This run uses the ASAP7 PDK with modified .lib files. The gates' delay, capacitance and power values were changed, so the results differ from those of the original ASAP7. The other PDK files (.lef, .gds, wire RC) are unchanged.

[config.mk]
export PLATFORM = asap7
export DESIGN_NAME = trig_frame_scheduler_flat
export DESIGN_NICKNAME = d
export VERILOG_FILES = /design/src/rtl/trig_frame_scheduler_pkg.sv /design/src/rtl/trig_frame_scheduler_if.sv /design/src/rtl/trig_frame_scheduler_rr_arbiter.sv /design/src/rtl/trig_frame_scheduler.sv /design/src/flat_wrapper.sv
export SDC_FILE = /design/constraint.sdc
export NUM_CORES = 1
export LEC_CHECK = 0
export BC_NLDM_LIB_FILES = /design/modified/asap7sc7p5t_AO_RVT_FF_nldm_211120.lib /design/modified/asap7sc7p5t_INVBUF_RVT_FF_nldm_220122.lib /design/modified/asap7sc7p5t_OA_RVT_FF_nldm_211120.lib /design/modified/asap7sc7p5t_SIMPLE_RVT_FF_nldm_211120.lib /design/modified/asap7sc7p5t_SEQ_RVT_FF_nldm_220123.lib
export BUFFER_PORTS_ARGS = -buffer_cell BUFx2_ASAP7_75t_R
export CELL_PAD_IN_SITES_DETAIL_PLACEMENT = 1
export CELL_PAD_IN_SITES_GLOBAL_PLACEMENT = 1
export CORE_MARGIN = 1
export CORE_UTILIZATION = 49
export CORNER = BC
export DETAILED_ROUTE_END_ITERATION = 7
export PLACE_DENSITY = 0.85
export SLEW_MARGIN = 25
export SYNTH_ARGS = -nofsm -noshare
export SYNTH_HDL_FRONTEND = slang
export SYNTH_HIERARCHICAL = 1
export SYNTH_MINIMUM_KEEP_SIZE = 0
export SYNTH_SLANG_ARGS = --single-unit
[constraint.sdc]
# times in ps, capacitances in fF
create_clock -name fastclk -period 340 [get_ports fastclk]
set_input_delay 85 -clock fastclk [delete_from_list [all_inputs] [get_ports fastclk]]
set_output_delay 85 -clock fastclk [all_outputs]
set_load 0.5 [all_outputs]
[src/rtl/trig_frame_scheduler_pkg.sv]
// Shared constants and state encoding for the frame-aligned trigger scheduler.
package trig_sched_pkg;

   localparam logic [1:0] PH_FIRST    = 2'd0;
   localparam logic [1:0] PH_LAST     = 2'd3;
   localparam int         HOLDOFF_MAX = 15;

   typedef enum logic [1:0] {
      IDLE = 2'd0,
      FIRE = 2'd1,
      HOLD = 2'd2
   } sched_state_t;

endpackage

[src/rtl/trig_frame_scheduler_if.sv]
// Request/trigger bundle between the requesters (master) and the scheduler (slave).
// With TRIG_SCHED_STATS_EN defined, the trigger/drop statistics counters are carried too.
interface trig_frame_scheduler_if #(
   parameter int NREQ = 4,
   parameter int IDW  = 2
);
   logic            en;
   logic [NREQ-1:0] req;
   logic            ovf_clr;
   logic [1:0]      phase;
   logic            trig_out;
   logic [IDW-1:0]  trig_id;
   logic            busy;
   logic            overflow;
`ifdef TRIG_SCHED_STATS_EN
   logic [15:0]     trig_count;
   logic [15:0]     drop_count;

   modport master (
      output en, req, ovf_clr,
      input  phase, trig_out, trig_id, busy, overflow, trig_count, drop_count
   );
   modport slave (
      input  en, req, ovf_clr,
      output phase, trig_out, trig_id, busy, overflow, trig_count, drop_count
   );
`else
   modport master (
      output en, req, ovf_clr,
      input  phase, trig_out, trig_id, busy, overflow
   );
   modport slave (
      input  en, req, ovf_clr,
      output phase, trig_out, trig_id, busy, overflow
   );
`endif
endinterface

[src/rtl/trig_frame_scheduler_rr_arbiter.sv]
// Combinational round-robin picker: first set request strictly after ptr, wrapping.
module rr_arbiter #(
   parameter int NREQ = 4,
   parameter int IDW  = 2
) (
   input  logic [NREQ-1:0] req,
   input  logic [IDW-1:0]  ptr,
   output logic [IDW-1:0]  winner,
   output logic            valid
);

   logic [IDW-1:0] idx;

   always_comb begin
      winner = ptr;
      valid  = 1'b0;
      idx    = '0;
      // Farthest candidate first, so the nearest one after ptr is the last to overwrite.
      for (int k = NREQ; k >= 1; k--) begin
         idx = IDW'((int'(ptr) + k) % NREQ);
         if (req[idx]) begin
            winner = idx;
            valid  = 1'b1;
         end
      end
   end

endmodule

[src/rtl/trig_frame_scheduler.sv]
// Frame-aligned round-robin trigger scheduler with post-trigger holdoff.
// Optional TRIG_SCHED_STATS_EN adds saturating trigger/drop counters.
//
// state | meaning
// IDLE  | no trigger in flight; arbitrate at every frame boundary
// FIRE  | trig_out high for the whole current frame
// HOLD  | forced idle frames; hold_cnt counts boundaries down to re-arbitration
module trig_frame_scheduler
   import trig_sched_pkg::*;
#(
   parameter int NREQ    = 4,
   parameter int HOLDOFF = 2,
   parameter int IDW     = 2
) (
   input logic                   fastclk,
   input logic                   reset,
   trig_frame_scheduler_if.slave bus
);

   logic [1:0]      phase;
   sched_state_t    state;
   logic [NREQ-1:0] pending;
   logic [IDW-1:0]  rr_ptr;
   logic [3:0]      hold_cnt;
   logic            trig_out;
   logic [IDW-1:0]  trig_id;
   logic            overflow;

   logic            boundary;
   logic            arb_now;
   logic            grant;
   logic [IDW-1:0]  win_idx;
   logic            win_vld;
   logic [NREQ-1:0] grant_vec;
   logic [NREQ-1:0] drop_vec;

   rr_arbiter #(.NREQ(NREQ), .IDW(IDW)) u_arb (
      .req    (pending),
      .ptr    (rr_ptr),
      .winner (win_idx),
      .valid  (win_vld)
   );

   assign boundary = (phase == PH_LAST);

   always_comb begin
      arb_now = 1'b0;
      if (boundary) begin
         case (state)
            IDLE:    arb_now = 1'b1;
            FIRE:    arb_now = (HOLDOFF == 0);
            HOLD:    arb_now = (hold_cnt <= 4'd1);
            default: arb_now = 1'b0;
         endcase
      end
   end

   assign grant     = arb_now && bus.en && win_vld;
   assign grant_vec = grant ? (NREQ'(1) << win_idx) : '0;
   // A repeat request is only lost when the same cycle does not also consume it.
   assign drop_vec  = bus.req & pending & ~grant_vec;

   always_ff @(posedge fastclk or posedge reset) begin
      if (reset) begin
         phase    <= PH_FIRST;
         state    <= IDLE;
         pending  <= '0;
         rr_ptr   <= IDW'(NREQ - 1);
         hold_cnt <= '0;
         trig_out <= 1'b0;
         trig_id  <= '0;
         overflow <= 1'b0;
      end else begin
         phase   <= phase + 2'd1;
         pending <= (pending & ~grant_vec) | bus.req;
         if (|drop_vec)
            overflow <= 1'b1;
         else if (bus.ovf_clr)
            overflow <= 1'b0;
         if (boundary && state == HOLD)
            hold_cnt <= hold_cnt - 4'd1;
         if (grant) begin
            state    <= FIRE;
            trig_out <= 1'b1;
            trig_id  <= win_idx;
            rr_ptr   <= win_idx;
         end else if (arb_now) begin
            state    <= IDLE;
            trig_out <= 1'b0;
         end else if (boundary && state == FIRE) begin
            state    <= HOLD;
            trig_out <= 1'b0;
            hold_cnt <= 4'(HOLDOFF);
         end
      end
   end

   assign bus.phase    = phase;
   assign bus.trig_out = trig_out;
   assign bus.trig_id  = trig_id;
   assign bus.busy     = (state != IDLE) || (|pending);
   assign bus.overflow = overflow;

`ifdef TRIG_SCHED_STATS_EN
   logic [15:0] trig_count;
   logic [15:0] drop_count;

   always_ff @(posedge fastclk or posedge reset) begin
      if (reset) begin
         trig_count <= '0;
         drop_count <= '0;
      end else begin
         if (grant && trig_count != 16'hFFFF)
            trig_count <= trig_count + 16'd1;
         if ((|drop_vec) && drop_count != 16'hFFFF)
            drop_count <= drop_count + 16'd1;
      end
   end

   assign bus.trig_count = trig_count;
   assign bus.drop_count = drop_count;
`endif

endmodule

[src/flat_wrapper.sv]
// flat-port wrapper written by rule: the top's interface ports become plain ports
module trig_frame_scheduler_flat import trig_sched_pkg::*;
#(
   parameter int NREQ    = 4,
   parameter int HOLDOFF = 2,
   parameter int IDW     = 2
)
  (fastclk, reset, bus_en, bus_req, bus_ovf_clr, bus_phase, bus_trig_out, bus_trig_id, bus_busy, bus_overflow);
  trig_frame_scheduler_if #(.NREQ(NREQ), .IDW(IDW)) bus_i ();
  input logic fastclk;
  input logic reset;
  input wire logic [$bits(bus_i.en)-1:0] bus_en;
  input wire logic [$bits(bus_i.req)-1:0] bus_req;
  input wire logic [$bits(bus_i.ovf_clr)-1:0] bus_ovf_clr;
  output wire logic [$bits(bus_i.phase)-1:0] bus_phase;
  output wire logic [$bits(bus_i.trig_out)-1:0] bus_trig_out;
  output wire logic [$bits(bus_i.trig_id)-1:0] bus_trig_id;
  output wire logic [$bits(bus_i.busy)-1:0] bus_busy;
  output wire logic [$bits(bus_i.overflow)-1:0] bus_overflow;
  assign bus_i.en = bus_en;
  assign bus_i.req = bus_req;
  assign bus_i.ovf_clr = bus_ovf_clr;
  assign bus_phase = bus_i.phase;
  assign bus_trig_out = bus_i.trig_out;
  assign bus_trig_id = bus_i.trig_id;
  assign bus_busy = bus_i.busy;
  assign bus_overflow = bus_i.overflow;
  trig_frame_scheduler #(.NREQ(NREQ), .HOLDOFF(HOLDOFF), .IDW(IDW)) u_core (.fastclk(fastclk), .reset(reset), .bus(bus_i));
endmodule
[asap7_excerpts/config.mk]
# From asap7/config.mk (excerpt)
# A value set with ?= is a default, which the design's own settings replace.
export DONT_USE_CELLS          = *x1p*_ASAP7* *xp*_ASAP7*
export DONT_USE_CELLS          += SDF* ICG*
export IO_PLACER_H             ?= M4
export IO_PLACER_V             ?= M5
export PLACE_DENSITY ?= 0.60
export MIN_ROUTING_LAYER       ?= M2
export MIN_CLK_ROUTING_LAYER   ?= M4
export MAX_ROUTING_LAYER       ?= M7
[asap7_excerpts/tech.lef]
# From asap7/lef/asap7_tech_1x_201209.lef (excerpt)
LAYER M2
  TYPE ROUTING ;
  DIRECTION HORIZONTAL ;
  WIDTH 0.018 ;
  PITCH 0.045 0.036 ;
END M2
LAYER M3
  TYPE ROUTING ;
  DIRECTION VERTICAL ;
  PITCH 0.036 ;
  WIDTH 0.018 ;
END M3
LAYER M4
  TYPE ROUTING ;
  DIRECTION HORIZONTAL ;
  PITCH 0.048 ;
  WIDTH 0.024 ;
END M4
LAYER M5
  TYPE ROUTING ;
  DIRECTION VERTICAL ;
  PITCH 0.048 ;
  WIDTH 0.024 ;
END M5
LAYER M6
  TYPE ROUTING ;
  DIRECTION HORIZONTAL ;
  PITCH 0.064 ;
  WIDTH 0.032 ;
END M6
LAYER M7
  TYPE ROUTING ;
  DIRECTION VERTICAL ;
  PITCH 0.064 ;
  WIDTH 0.032 ;
  TYPE ROUTING ;
  DIRECTION VERTICAL ;
END M7
# From asap7/lef/asap7sc7p5t_28_R_1x_220121a.lef (excerpt)
SITE asap7sc7p5t
  CLASS CORE ;
  SIZE 0.054 BY 0.270 ;
END asap7sc7p5t
[asap7_excerpts/setRC.tcl]
# From asap7/setRC.tcl (excerpt)
# kohm/um and fF/um, for estimates until the routed wires are extracted.
set_layer_rc -layer M2 -resistance 4.62311E-02 -capacitance 1.84542E-01
set_layer_rc -layer M3 -resistance 3.63251E-02 -capacitance 1.53955E-01
set_layer_rc -layer M4 -resistance 2.03083E-02 -capacitance 1.89434E-01
set_layer_rc -layer M5 -resistance 1.93005E-02 -capacitance 1.71593E-01
set_layer_rc -layer M6 -resistance 1.18619E-02 -capacitance 1.76146E-01
set_layer_rc -layer M7 -resistance 1.25311E-02 -capacitance 1.47030E-01
set_wire_rc -signal -resistance 3.23151E-02 -capacitance 1.73323E-01
set_wire_rc -clock -resistance 5.13971E-02 -capacitance 1.44549E-01
[asap7_excerpts/modified/cells.lib]
/* modified .lib: these are not the original PDK's values */
/* An excerpt, not the whole library; the values are the modified ones that the flow read. It holds,
   for a selection of cell families, the type with the most total area after synthesis (run 1). Some
   cells of the worst setup path after synthesis (run 1) are included. Delay tables are given for
   some arcs of that path, cut to the rows and columns near its slews and loads. Where several
   tables fit an arc's edges, the slowest sets its delay; tables that set no delay on this path are
   left out. Further tables are examples, with their first few index points only. Units and nominal
   conditions, the same in each file, are given once. Everything else is left out. */
/* /design/modified/asap7sc7p5t_AO_RVT_FF_nldm_211120.lib (modified) */
library (asap7sc7p5t_AO_RVT_FF_nldm_211120) {
  delay_model : table_lookup;
  capacitive_load_unit (1,ff);
  leakage_power_unit : "1pW";
  time_unit : "1ps";
  voltage_unit : "1V";
  nom_voltage : 0.77;
  lu_table_template (delay_template_7x7_x1) {
    variable_1 : input_net_transition;
    variable_2 : total_output_net_capacitance;
  }
  cell (AO21x1_ASAP7_75t_R) {
    area : 0.08748;
    leakage_power () {
      value : 73.8136;
    }
    pin (Y) {
      direction : output;
      function : "(A1 * A2) + (B)";
    }
    pin (A1) {
      direction : input;
      capacitance : 0.632408;
    }
    pin (A2) {
      direction : input;
      capacitance : 0.646856;
    }
    pin (B) {
      direction : input;
      capacitance : 0.647152;
    }
  }
  cell (AO221x2_ASAP7_75t_R) {
    area : 0.16038;
    pin (Y) {
      direction : output;
      function : "(A1 * A2) + (B1 * B2) + (C)";
      timing () {
        related_pin : "A2";
        timing_sense : positive_unate;
        timing_type : combinational;
        when : "(A1 * !B1 * !B2 * !C)";
        cell_rise (delay_template_7x7_x1) {
          index_1 ("5, 10");
          index_2 ("2.88, 5.76");
          values ( \
            "25.2776, 29.8244", \
            "26.1852, 30.7316" \
          );
        }
      }
    }
    pin (A1) {
      direction : input;
      capacitance : 0.534423;
    }
    pin (A2) {
      direction : input;
      capacitance : 0.499218;
    }
    pin (B1) {
      direction : input;
      capacitance : 0.582042;
    }
    pin (B2) {
      direction : input;
      capacitance : 0.547874;
    }
    pin (C) {
      direction : input;
      capacitance : 0.544678;
    }
  }
}
/* /design/modified/asap7sc7p5t_INVBUF_RVT_FF_nldm_220122.lib (modified) */
library (asap7sc7p5t_INVBUF_RVT_FF_nldm_211120) {
  lu_table_template (delay_template_7x7_x1) {
    variable_1 : input_net_transition;
    variable_2 : total_output_net_capacitance;
  }
  power_lut_template (power_template_7x7_x1) {
    variable_1 : input_transition_time;
    variable_2 : total_output_net_capacitance;
  }
  cell (BUFx4f_ASAP7_75t_R) {
    area : 0.11664;
    leakage_power () {
      value : 139.166;
    }
    pin (Y) {
      direction : output;
      function : "A";
      timing () {
        related_pin : "A";
        timing_sense : positive_unate;
        timing_type : combinational;
        cell_rise (delay_template_7x7_x1) {
          index_1 ("5, 10");
          index_2 ("2.88, 5.76");
          values ( \
            "14.9344, 17.7571", \
            "16.7897, 19.5669" \
          );
        }
      }
    }
    pin (A) {
      direction : input;
      capacitance : 1.19895;
    }
  }
  cell (INVx1_ASAP7_75t_R) {
    area : 0.04374;
    leakage_power () {
      value : 21.5267;
    }
    pin (Y) {
      direction : output;
      function : "!A";
      timing () {
        related_pin : "A";
        timing_sense : negative_unate;
        timing_type : combinational;
        cell_rise (delay_template_7x7_x1) {
          index_1 ("10, 20, 40, 80");
          index_2 ("1.44, 2.88, 5.76");
          values ( \
            "6.40386, 9.18939, 14.7371", \
            "8.43486, 11.7342, 17.2849", \
            "11.2319, 15.6517, 22.3443", \
            "15.1768, 21.0685, 30.0784" \
          );
        }
      }
      internal_power () {
        related_pin : "A";
        rise_power (power_template_7x7_x1) {
          index_1 ("5, 10, 20");
          index_2 ("0.72, 1.44, 2.88");
          values ( \
            "0.173287, 0.178469, 0.182722", \
            "0.166845, 0.169964, 0.173121", \
            "0.169095, 0.170314, 0.171331" \
          );
        }
      }
    }
    pin (A) {
      direction : input;
      capacitance : 0.704227;
    }
  }
}
/* /design/modified/asap7sc7p5t_OA_RVT_FF_nldm_211120.lib (modified) */
library (asap7sc7p5t_OA_RVT_FF_nldm_211120) {
  lu_table_template (delay_template_7x7_x1) {
    variable_1 : input_net_transition;
    variable_2 : total_output_net_capacitance;
  }
  power_lut_template (power_template_7x7_x1) {
    variable_1 : input_transition_time;
    variable_2 : total_output_net_capacitance;
  }
  cell (OA21x2_ASAP7_75t_R) {
    area : 0.10206;
    leakage_power () {
      value : 66.3001;
    }
    pin (Y) {
      direction : output;
      function : "(A1 * B) + (A2 * B)";
      timing () {
        related_pin : "A1";
        timing_sense : positive_unate;
        timing_type : combinational;
        cell_rise (delay_template_7x7_x1) {
          index_1 ("5, 10");
          index_2 ("1.44, 2.88, 5.76");
          values ( \
            "14.3599, 16.6833, 20.6631", \
            "15.7017, 18.0256, 22.0023" \
          );
        }
      }
      internal_power () {
        related_pin : "B";
        when : "(!A1 * A2)";
        rise_power (power_template_7x7_x1) {
          index_1 ("5, 10");
          index_2 ("1.44, 2.88");
          values ( \
            "0.205623, 0.215139", \
            "0.200036, 0.20892" \
          );
        }
      }
    }
    pin (A1) {
      direction : input;
      capacitance : 0.649275;
    }
    pin (A2) {
      direction : input;
      capacitance : 0.680915;
    }
    pin (B) {
      direction : input;
      capacitance : 0.668137;
    }
  }
}
/* /design/modified/asap7sc7p5t_SIMPLE_RVT_FF_nldm_211120.lib (modified) */
library (asap7sc7p5t_SIMPLE_RVT_FF_nldm_250407) {
  lu_table_template (delay_template_7x7) {
    variable_1 : input_net_transition;
    variable_2 : total_output_net_capacitance;
  }
  cell (AND2x2_ASAP7_75t_R) {
    area : 0.08748;
    cell_leakage_power : 47.5225;
    leakage_power () {
      value : 47.5225;
    }
    pin (Y) {
      direction : output;
      function : "(A * B)";
      timing () {
        related_pin : "B";
        timing_sense : positive_unate;
        timing_type : combinational;
        cell_rise (delay_template_7x7) {
          index_1 ("10, 20, 40");
          index_2 ("1.44, 2.88");
          values ( \
            "11.6854, 13.5108", \
            "13.632, 15.4564", \
            "16.206, 18.0673" \
          );
        }
      }
    }
    pin (A) {
      direction : input;
      capacitance : 0.559872;
    }
    pin (B) {
      direction : input;
      capacitance : 0.571241;
    }
  }
  cell (NAND2x1_ASAP7_75t_R) {
    area : 0.08748;
    cell_leakage_power : 74.4833;
    leakage_power () {
      value : 74.4833;
    }
    pin (Y) {
      direction : output;
      function : "(!A) + (!B)";
      timing () {
        related_pin : "A";
        timing_sense : negative_unate;
        timing_type : combinational;
        cell_rise (delay_template_7x7) {
          index_1 ("5, 10");
          index_2 ("0.72, 1.44, 2.88");
          values ( \
            "7.52229, 9.46448, 13.2398", \
            "9.11216, 11.066, 14.867" \
          );
        }
      }
    }
    pin (A) {
      direction : input;
      capacitance : 1.13293;
    }
    pin (B) {
      direction : input;
      capacitance : 1.13458;
    }
  }
  cell (NOR2x1_ASAP7_75t_R) {
    area : 0.08748;
    cell_leakage_power : 38.5332;
    leakage_power () {
      value : 38.5332;
    }
    pin (Y) {
      direction : output;
      function : "(!A * !B)";
      timing () {
        related_pin : "B";
        timing_sense : negative_unate;
        timing_type : combinational;
        cell_fall (delay_template_7x7) {
          index_1 ("10, 20");
          index_2 ("0.72, 1.44");
          values ( \
            "4.68187, 5.98773", \
            "5.81479, 7.54149" \
          );
        }
      }
    }
    pin (A) {
      direction : input;
      capacitance : 1.52522;
    }
    pin (B) {
      direction : input;
      capacitance : 1.54587;
    }
  }
  cell (OR2x2_ASAP7_75t_R) {
    area : 0.08748;
    cell_leakage_power : 64.0794;
    leakage_power () {
      value : 64.0794;
    }
    pin (Y) {
      direction : output;
      function : "(A) + (B)";
      timing () {
        related_pin : "B";
        timing_sense : positive_unate;
        timing_type : combinational;
        cell_fall (delay_template_7x7) {
          index_1 ("5, 10");
          index_2 ("1.44, 2.88");
          values ( \
            "15.4138, 17.7387", \
            "16.8299, 19.1589" \
          );
        }
      }
    }
    pin (A) {
      direction : input;
      capacitance : 0.815249;
    }
    pin (B) {
      direction : input;
      capacitance : 0.8123;
    }
  }
  cell (TIEHIx1_ASAP7_75t_R) {
    area : 0.04374;
    cell_leakage_power : 0.441071;
    leakage_power () {
      value : 0.441071;
    }
    pin (H) {
      direction : output;
      function : "1";
    }
  }
  cell (XNOR2x2_ASAP7_75t_R) {
    area : 0.16038;
    cell_leakage_power : 97.25;
    leakage_power () {
      value : 97.25;
    }
    pin (Y) {
      direction : output;
      function : "(A * B) + (!A * !B)";
      timing () {
        related_pin : "A";
        timing_sense : non_unate;
        timing_type : combinational;
        cell_rise (delay_template_7x7) {
          index_1 ("5, 10");
          index_2 ("1.44, 2.88, 5.76");
          values ( \
            "18.6618, 20.7024, 24.3662", \
            "19.7016, 21.7472, 25.4072" \
          );
        }
      }
    }
    pin (A) {
      direction : input;
      capacitance : 1.11471;
    }
    pin (B) {
      direction : input;
      capacitance : 1.04477;
    }
  }
}
/* /design/modified/asap7sc7p5t_SEQ_RVT_FF_nldm_220123.lib (modified) */
library (asap7sc7p5t_SEQ_RVT_FF_nldm_220123) {
  lu_table_template (delay_template_7x7) {
    variable_1 : input_net_transition;
    variable_2 : total_output_net_capacitance;
  }
  power_lut_template (passive_power_template_7x1) {
    variable_1 : input_transition_time;
  }
  cell (DFFASRHQNx1_ASAP7_75t_R) {
    area : 0.37908;
    leakage_power () {
      value : 205.925;
    }
    pin (QN) {
      direction : output;
      function : "IQN";
      timing () {
        related_pin : "CLK";
        timing_sense : non_unate;
        timing_type : rising_edge;
        cell_fall (delay_template_7x7) {
          index_1 ("5, 10");
          index_2 ("1.44, 2.88");
          values ( \
            "44.4848, 51.4323", \
            "46.1757, 53.124" \
          );
        }
      }
    }
    pin (CLK) {
      direction : input;
      capacitance : 0.49812;
      internal_power () {
        when : "(!D * !RESETN * !SETN * !QN)";
        rise_power (passive_power_template_7x1) {
          index_1 ("5, 10");
          values ( \
            "0.418125, 0.412075" \
          );
        }
      }
    }
    pin (D) {
      direction : input;
      capacitance : 0.617195;
    }
    pin (RESETN) {
      direction : input;
      capacitance : 0.79488;
    }
    pin (SETN) {
      direction : input;
      capacitance : 1.15282;
    }
    ff (IQN,IQNN) {
      clear : "!SETN";
      clocked_on : "CLK";
      next_state : "!D";
      preset : "!RESETN";
    }
  }
}
The following results are with the modified .lib, not the original.
Word level (Yosys, flattened, before mapping)

Index checks and enable logic that the tools add are counted.

Register bits: 18
Output and inout port bits: 7
Input bits: 8
Logic and storage cells: 70

Eq/ne operators: 3
Mux-type cells: 31
Bitwise gates (word level): 5
Magnitude comparators: 5
$add $sub $neg: 6
Reduce and logical (&&, ||, !) cells: 11
Shifts and indexed selects: 1

Operator list:

| cell                                                                              | number |
|---|---|
| 4-bit two-way mux                                                                 | 5 |
| 1-bit two-way mux                                                                 | 14 |
| 2-bit two-way mux                                                                 | 7 |
| 4-bit bitwise AND                                                                 | 3 |
| 2-bit by 3-bit less-than comparator with 1-bit output (second input constant)     | 4 |
| 1-bit binary-select mux with 2-bit select                                         | 4 |
| 4-bit OR reduction                                                                | 2 |
| 2-bit by 1-bit adder with 2-bit output (second input constant)                    | 3 |
| 2-bit adder (second input constant)                                               | 2 |
| 2-bit equality test (second input constant)                                       | 2 |
| 4-bit by 1-bit less-or-equal comparator with 1-bit output (second input constant) | 1 |
| 1-bit logical AND                                                                 | 4 |
| 4-bit inverter                                                                    | 1 |
| 4-bit bitwise OR                                                                  | 1 |
| 2-bit nonzero test                                                                | 2 |
| 1-bit by 2-bit left shift with 4-bit output (first input constant)                | 1 |
| 4-bit by 1-bit subtractor with 4-bit output (second input constant)               | 1 |
| 3-bit nonzero test                                                                | 1 |
| 2-bit by 1-bit equality test with 1-bit output (second input constant)            | 1 |
| 2-bit zero test                                                                   | 1 |
| 1-bit case mux with 2 select lines                                                | 1 |
| 1-bit logical OR                                                                  | 1 |

Longest topological paths before layout

Gate-level depths: netlist (run 1).

Depth after elaboration: 13
Depth in mapped cells: 9
Mapped depth without buffers: 9

Modules after synthesis

The synthesis (run 1) kept the hierarchy.

Modules (own cells, without submodules):

| module               | instances | area an instance (sq um) | sequential area each (sq um) | cells an instance |
|---|---|---|---|---|
| trig_frame_scheduler | 1         | 12.976                   | 6.444                        | 89 |
| rr_arbiter           | 1         | 1.458                    | 0.000                        | 15 |

Least setup slack after synthesis (run 1)

OpenSTA, ideal clock, no wires.

Kind: register -> register
Start: register u_core.pending[3]
End: register u_core.overflow (netlist: u_core/bus.overflow)
Slack: 147.2 ps
Required time: 334.4 ps
Period minus slack after synthesis: 192.8 ps
Stages on the path, launching flop included: 9
Buffers on the path: 0
Setup time: 5.6 ps
Arrival time: 187.3 ps
Path through: DFFASRHQNx1 INVx1 AND2x2 AO21x1 AO221x2 AND5x1 NOR2x1 AO222x2 OR2x2

Cells in the longest elaborated chain, start to end: 12
Elaborated cells between the ends (all ways): 25
Those cells by class: shift (1); mux (18); bitwise (3); reduce/logical (3)

RTL lines:

| element                                                 | RTL line                              | source |
|---|---|---|
| start: declaration                                      | trig_frame_scheduler.sv:22            | `logic [NREQ-1:0] pending;` |
| start signal: assignment                                | trig_frame_scheduler.sv:75            | `pending <= (pending & ~grant_vec) \| bus.req;` |
| 1-bit binary-select mux with 2-bit select               | trig_frame_scheduler_rr_arbiter.sv:21 | `if (req[idx]) begin` |
| 1-bit two-way mux (not written as such)                 | trig_frame_scheduler_rr_arbiter.sv:21 |  |
| 2-bit two-way mux (3 in a row)                          | trig_frame_scheduler_rr_arbiter.sv:21 |  |
| 2-bit two-way mux *                                     | trig_frame_scheduler_rr_arbiter.sv:21 |  |
| via u_core.win_idx[0]                                   | trig_frame_scheduler.sv:32            | `logic [IDW-1:0] win_idx;` |
| 1-bit by 2-bit left shift with 4-bit output *           | trig_frame_scheduler.sv:59            | `assign grant_vec = grant ? (NREQ'(1) << win_idx) : '0;` |
| 4-bit two-way mux *                                     | trig_frame_scheduler.sv:59            |  |
| 4-bit inverter *                                        | trig_frame_scheduler.sv:61            | `assign drop_vec = bus.req & pending & ~grant_vec;` |
| 4-bit bitwise AND *                                     | trig_frame_scheduler.sv:61            |  |
| 4-bit OR reduction *                                    | trig_frame_scheduler.sv:76            | `if (\|drop_vec)` |
| 1-bit two-way mux or 2-bit nonzero test (tied branches) | n/a                                   |  |
| end signal: assignment                                  | trig_frame_scheduler.sv:72            | `overflow <= 1'b0;` |
| end signal: assignment                                  | trig_frame_scheduler.sv:77            | `overflow <= 1'b1;` |
| end signal: assignment                                  | trig_frame_scheduler.sv:79            | `overflow <= 1'b0;` |
| end: declaration                                        | trig_frame_scheduler.sv:27            | `logic overflow;` |

The timed path passes the listed nets; every way through them passes the cells marked *. The select of a mux whose other input is x is not followed.
A chain may end at the register's enable or synchronous reset.

Final worst setup path (run 1)

Start: register u_core.state[0]
End: output bus_busy

Cells in the longest elaborated chain, start to end: 2

RTL lines:

| element                  | RTL line                    | source |
|---|---|---|
| start: declaration       | trig_frame_scheduler.sv:21  | `sched_state_t state;` |
| start signal: assignment | trig_frame_scheduler.sv:66  | `state <= IDLE;` |
| start signal: assignment | trig_frame_scheduler.sv:83  | `state <= FIRE;` |
| start signal: assignment | trig_frame_scheduler.sv:88  | `state <= IDLE;` |
| 2-bit nonzero test       | trig_frame_scheduler.sv:101 | `assign bus.busy = (state != IDLE) \|\| (\|pending);` |
| 1-bit logical OR         | trig_frame_scheduler.sv:101 |  |
| end: declaration         | flat_wrapper.sv:18          | `output wire logic [$bits(bus_i.busy)-1:0] bus_busy;` |

Every way passes these cells.

Use of the excerpt's cells after synthesis (run 1)

Instances and area:

| cell             | number | total area (sq um) |
|---|---|---|
| DFFASRHQNx1      | 17     | 6.444 |
| INVx1            | 24     | 1.050 |
| OA21x2           | 7      | 0.714 |
| AO21x1           | 6      | 0.525 |
| AND2x2           | 5      | 0.437 |
| NAND2x1          | 5      | 0.437 |
| OR2x2            | 5      | 0.437 |
| XNOR2x2          | 2      | 0.321 |
| NOR2x1           | 3      | 0.262 |
| AO221x2          | 1      | 0.160 |
| BUFx4f           | 1      | 0.117 |
| TIEHIx1          | 1      | 0.044 |
| other types (17) | 27     | 3.485 |
| total            | 104    | 14.434 |

Slew, load and delay along the worst setup path after synthesis (run 1)

OpenSTA, ideal clock, no wires.

Kind: register -> register
Launch clock arrival: 0.0 ps

Arc by arc:

| cell        | arc     | edges      | input slew (ps) | output load (fF) | cell delay (ps) |
|---|---|---|---|---|---|
| DFFASRHQNx1 | CLK->QN | rise->fall | 0.0             | 2.88             | 49.7 |
| INVx1       | A->Y    | fall->rise | 29.5            | 3.90             | 15.8 |
| AND2x2      | B->Y    | rise->rise | 21.3            | 0.64             | 12.8 |
| AO21x1      | B->Y    | rise->rise | 4.8             | 0.50             | 9.1 |
| AO221x2     | A2->Y   | rise->rise | 6.5             | 3.28             | 26.2 |
| AND5x1      | B->Y    | rise->rise | 15.6            | 1.55             | 22.6 |
| NOR2x1      | B->Y    | rise->fall | 12.5            | 1.40             | 6.3 |
| AO222x2     | A2->Y   | fall->fall | 10.7            | 0.81             | 29.5 |
| OR2x2       | B->Y    | fall->fall | 9.2             | 0.61             | 15.3 |

Arrival time: 187.3 ps
Required time: 334.4 ps
Slack: 147.2 ps

The following results are with the modified .lib, not the original.
==> results of run 1 <==
[power groups by stage]
stage / clock network [mW] / registers [mW] / logic [mW]
global route: 0.0483 / 0.158 / 0.160
global placement: 0 / 0.160 / 0.150
CTS: 0.0462 / 0.157 / 0.154
detailed placement: 0 / 0.160 / 0.153
finish: 0.0456 / 0.157 / 0.154
floorplan: 0 / 0.151 / 0.141
[sequential cells by signal, indices dropped and copies added (netlist names)]
name	flops
u_core/bus.overflow	1
u_core/bus.phase	2
u_core/bus.trig_id	2
u_core/hold_cnt	4
u_core/pending	4
u_core/rr_ptr	2
u_core/state	2
[per-layer routing]
metal / wire length [µm] / vias to the layer above
M1: - / 394
M2: 95 / 528
M3: 136 / 40
M4: 20 / 8
M5: 5 / 0
M6: 0 / 0
M7: 0 / -
[synthesized netlist by cell type, drive strengths merged]
library cell | n | area share [%]
OR4 | 1 | 0.71
AO22 | 2 | 1.8
AO32 | 1 | 0.81
XNOR2 | 2 | 2.2
NOR2 | 4 | 2.8
AO21 | 6 | 3.6
TIEHI | 1 | 0.30
DFFASRHQN | 17 | 45
OAI21 | 1 | 0.81
AO31 | 2 | 3.2
AND4 | 2 | 1.5
INV | 24 | 7.3
OR3 | 2 | 1.2
AND3 | 5 | 3.0
XOR2 | 1 | 1.1
BUF | 1 | 0.81
OR2 | 6 | 3.8
AND2 | 5 | 3.0
AO221 | 1 | 1.1
NAND2 | 5 | 3.0
OR5 | 1 | 0.81
OA21 | 7 | 4.9
AO222 | 1 | 1.2
AOI21 | 3 | 2.4
AND5 | 3 | 3.6
[layout by cell type (no fill, tap or decap), types with 2 or more instances in the layout]
cell type / count
AO21x1: 6
OR3x1: 2
AO22x1: 2
AND5x1: 2
BUFx2: 18
XNOR2x2: 2
INVx1: 24
AO31x2: 2
NOR2x1: 3
AND2x2: 5
OR2x2: 5
DFFASRHQNx1: 17
AOI21x1: 3
TIEHIx1: 17
NAND2x1: 5
OA21x2: 7
AND3x1: 5
[through the flow]
| step | hold slack (ps) | cell area [µm²] | util, % |
|---|---|---|---|
| after global routing | 51.8 | 17.4 | 62.9 |
| after CTS | 50.2 | 17.4 | 62.9 |
| after floorplan | 47.1 | 15.1 | - |
| after detailed placement | 49.0 | 17.1 | 61.9 |
| final | 49.6 | 17.4 | 62.9 |
| after global placement | 48.3 | 17.1 | 61.9 |
[worst paths after layout]
path,slack [ps],cells past startpoint,startpoint,endpoint
setup / recovery,83,4,u_core/state[0],bus_busy
hold / removal,50,2,u_core/bus.trig_id[1],u_core/bus.trig_id[1]
setup reg to reg,136,8,u_core/pending[3],u_core/bus.overflow
hold reg to reg,50,2,u_core/bus.trig_id[1],u_core/bus.trig_id[1]
max in group asynchronous,243,2,reset,u_core/rr_ptr[0]
min in group asynchronous,55,2,reset,u_core/hold_cnt[1]
[cells by family after synthesis]
logic type	Yosys count	share of synthesized area (%)
other	1	0.303
DFF	17	44.6
AOI/OAI and AO/OA	24	20.0
xor gates and xnor gates	3	3.33
and+or+nand+nor	34	23.6
buffers and inverters	25	8.08
[worst register-to-register path, stage delays in order (launching register included)]
cell and delay, ps:
DFFASRHQNx1 59, INVx1 18, AND2x2 14, AO21x1 10, AO221x2 27, AND5x1 24, NOR2x1 7, AO222x2 31
OR2x2 16
[layout make-up]
class / count / area (µm²)
fillers: 220 / 10.3
inverters: 24 / 1.05
repair buffers: 14 / 1.02
well taps: 38 / 1.11
tie cells: 17 / 0.744
multi-input cells: 61 / 6.78
clock buffers: 4 / 0.292
flip-flops and latches: 17 / 6.44
==> impl_metrics.toml, run 1 <==
[placed_design]
hpwl_um = 214
port_buffers = 14
placed_cells_incl_taps = 171
gp_congestion = 0.510
preCtsSetupSlack_ps = 130

[pwr]
pwr-share-seq_pct = 44.1
cellLeakagePower_nw = 6.80
ir_drop_mv = 7.74
switching_power_mw = 0.123
p_sw_share_pct = 34.6
p_comb_share_pct = 43.1
p_int_mw = 0.233
p_per_area_nw_per_um2 = 20400
clkPwrFrac_pct = 12.8
total_power_mw = 0.356

[flow_run]
maxCapViolations = 0

[route]
drt_iter0_markers = 14
vias_per_cell = 5.54
drc = 0
dr.pass1.iters = 2
vias = 970
wirelength_um = 258
wl_per_cell_um = 1.47
antenna_left = 0

[sta]
max_slew_margin_pct = 75.2
final.setup.worst_slack_ps = 82.5
drv_slew = 0
fin_crit_sh_pct = 75.7
worst_pin_slew_ps = 79.5
finalSetupViolCount = 0
fmax_ghz = 3.88
hold_viol_final = 0
rsz0062_at_grt = "no"
skew_ps = 2.53
period_minus_slack_ps = 257
fin_tns_setup_ps = 0

[status]
status = "complete, no violations"

[min_path]
hp-class = "flip-flop to flip-flop"

[clock_network]
cts.clk_slew.worst_paths_ps = 26
ctsResizeCount = 0
postCtsSetupRepairBufs = 0
cts_buffers = 3
cts_max_level = 1
clkSinkCount = 17
clock_latency_ps = 40
cts_buffer_depth = 2
cts_hold_buf = 0
root_buffer = "BUFx2"
tritoncts = "done"

[layout]
area_growth_pct = 20.8
drive_gt1_share_pct = 33.6
diodes = 0
final_nets = 146
final-instance-count-excl-fill = 175

[global_routing]
m3_usage_pct = 13.2
grt_max_degree = 18
grt_busiest_layer = "M3"
grt_overflow = 0
gr-usage-all-layers_pct = 5.87
use_m4_pct = 2.39
m2_usage_pct = 11.2
grt_pass1_vias = 1004
grt_pass1_wl_um = 427

[die]
core_um2 = 27.7
die_y_um = 7.43
rows = 19
dieArea_um2 = 55.2
pin_count = 15
initial_core_util_pct = 52.1
die_w_um = 7.43

[setup_path]
critPathSlowestCell = "DFFASRHQNx1"
startpoint_type = "flip-flop"
worstPathCellList = "AND4x2 -> AND3x1 -> INVx1 -> BUFx2"
critPathArrivalTime_ps = 173
path_delay_family = "flip-flops"
max_stage_delay_ps = 77
crit_path_end_kind = "output port"
crit_buf_inv = 2
critPathKind = "flip-flop to output port"
cp_max_fo = 10
required_ps = 255

[synth]
synth_area_per_cell_um2 = 0.139
seq_area_frac_synth_pct = 44.6
ys_ff_latch = 17
syn_inst = 104
yosysWarnings = 34
synth_cell_types = 29
syn_area_um2 = 14.4
Note: power is estimated with default switching activity, not from simulation.
==> inputs of run 2 (changes only) <==
- CORE_UTILIZATION: 49 -> 41
- PLACE_DENSITY: 0.85 -> 0.76
- clock period: 340 -> 209 ps (I/O delays scaled with it)
The following results are with the modified .lib, not the original.
==> impl_metrics.toml, run 2 (synthesized netlist as in run 1, its figures left out) <==
[setup_path]
reg2regPathDepth = 9
r2r_slack_ps = 12
startpoint = "u_core/pending[2]"
r2r-end = "u_core/bus.overflow"
critPathArrivalTime_ps = 151
cp_max_fo = 3
required_ps = 157
critPathKind = "flip-flop to output port"
crit_path_end_kind = "output port"
startpoint_type = "flip-flop"
r2r-start = "u_core/pending[0]"

[sta]
hold_viol_final = 0
drv_slew = 0
period_minus_slack_ps = 204
finalSetupViolCount = 0
fin_crit_sh_pct = 97.4
fin_hold_ws_ps = 20.9
max_slew_margin_pct = 75.3
fmax_ghz = 4.91
rsz0062_at_grt = "no"
fin_tns_setup_ps = 0
worst_pin_slew_ps = 78.9
final.setup.worst_slack_ps = 5.39
skew_ps = 3.62

[die]
die_y_um = 7.93
rows = 21
dieArea_um2 = 62.9
pin_count = 15
core_um2 = 33.4
initial_core_util_pct = 43.2
die_w_um = 7.93

[layout]
final-instance-count-excl-fill = 188
final_util_pct = 55.0
drive_gt1_share_pct = 38.4
layout_commonest_cell = "INVx1"
largestRegisters = "u_core/hold_cnt (4), u_core/pending (4)"
diodes = 0
final_cell_mix = "INVx1, BUFx2, DFFASRHQNx1, TIEHIx1, BUFx3"
final_nets = 155
area_growth_pct = 27.2

[global_routing]
grt_max_degree = 18
grt_pass1_vias = 1043
gr-usage-all-layers_pct = 5.78
grt_pass1_wl_um = 449
grt_overflow = 0

[route]
wl_per_cell_um = 1.44
wl_m4_um = 18
drt_iter0_markers = 13
vias = 1007
vias_per_cell = 5.36
dr.max_layer_used = "M5"
drc = 0
antenna_left = 0
wirelength_um = 270
dr.pass1.iters = 3
wl_m2_um = 109
dr_wl_m3_um = 137

[pwr]
p_per_area_nw_per_um2 = 34200
p_int_mw = 0.417
switching_power_mw = 0.212
p_sw_share_pct = 33.7
p_comb_share_pct = 49.5
ir_drop_mv = 16.2
clkPwrFrac_pct = 12.1
pwr-share-seq_pct = 38.4
cellLeakagePower_nw = 7.41

[placed_design]
hpwl_um = 211
placed_cells_incl_taps = 180
gp_congestion = 0.484
preCtsSetupSlack_ps = 16.3
port_buffers = 14

[clock_network]
root_buffer = "BUFx2"
cts.clk_slew.worst_paths_ps = 28
clock_latency_ps = 41
tritoncts = "done"
cts_buffers = 3
cts_buffer_depth = 2
clkSinkCount = 17
cts_max_level = 1
cts_hold_buf = 0

[status]
status = "complete, no violations"

[flow_run]
maxCapViolations = 0

[min_path]
hp-class = "primary input to asynchronous set/reset pin"
## run 2: worst max-delay path by stage
stage | to | slack [ps]
global placement | u_core/bus.overflow | 18
floorplan | u_core/bus.overflow | 16
detailed placement | u_core/bus.overflow | 16
CTS | bus_trig_out | 0.4
finish | bus_busy | 5
global route | bus_phase[0] | 2
## run 2: worst max-delay path, stage by stage (launching register included)
cell and delay [ps]:
DFFASRHQNx1 58, AND4x2 21, AND3x1 14, INVx1 4, BUFx2 15
## run 2: metal layers
layer  vias to the layer above  global-route usage, %
M1                         412                      -
M2                         550                   12.2
M3                          39                   12.4
M4                           6                   2.48
M5                           0                  0.929
M6                           0                      0
M7                           -                      0
## run 2: power groups by stage
stage	Combinational, mW	Sequential (mW)	Clock, mW
after detailed placement	0.279	0.247	0
final	0.311	0.241	0.0762
after global routing	0.322	0.244	0.0792
after global placement	0.274	0.247	0
after floorplan	0.229	0.246	0
after CTS	0.296	0.242	0.0764
## run 2: final cells by class
class                      count  area (µm²)
fill                         251        15.0
inverter                      24        1.06
tap                           42        1.22
timing repair buffer          23        1.81
clock buffer                   4       0.292
sequential                    17        6.44
multi-input combinational     61        6.78
tie                           17       0.744
## run 2: metrics by stage
step / instance area (µm²) / power (mW)
after floorplan: 15.1 / 0.475
after global placement: 17.7 / 0.521
after detailed placement: 17.7 / 0.526
after CTS: 18.2 / 0.614
after global routing: 18.4 / 0.645
final: 18.4 / 0.629
## run 2: what timing repair did
| action | in CTS | in global routing |
|---|---|---|
| setup endpoints to repair | 2 | 1 |
| gates resized for setup | 0 | 1 |
| pin swaps | 0 | 0 |
| setup buffers | 3 | 2 |
| cloned | 0 | 0 |
| hold endpoints to repair | 0 | 0 |
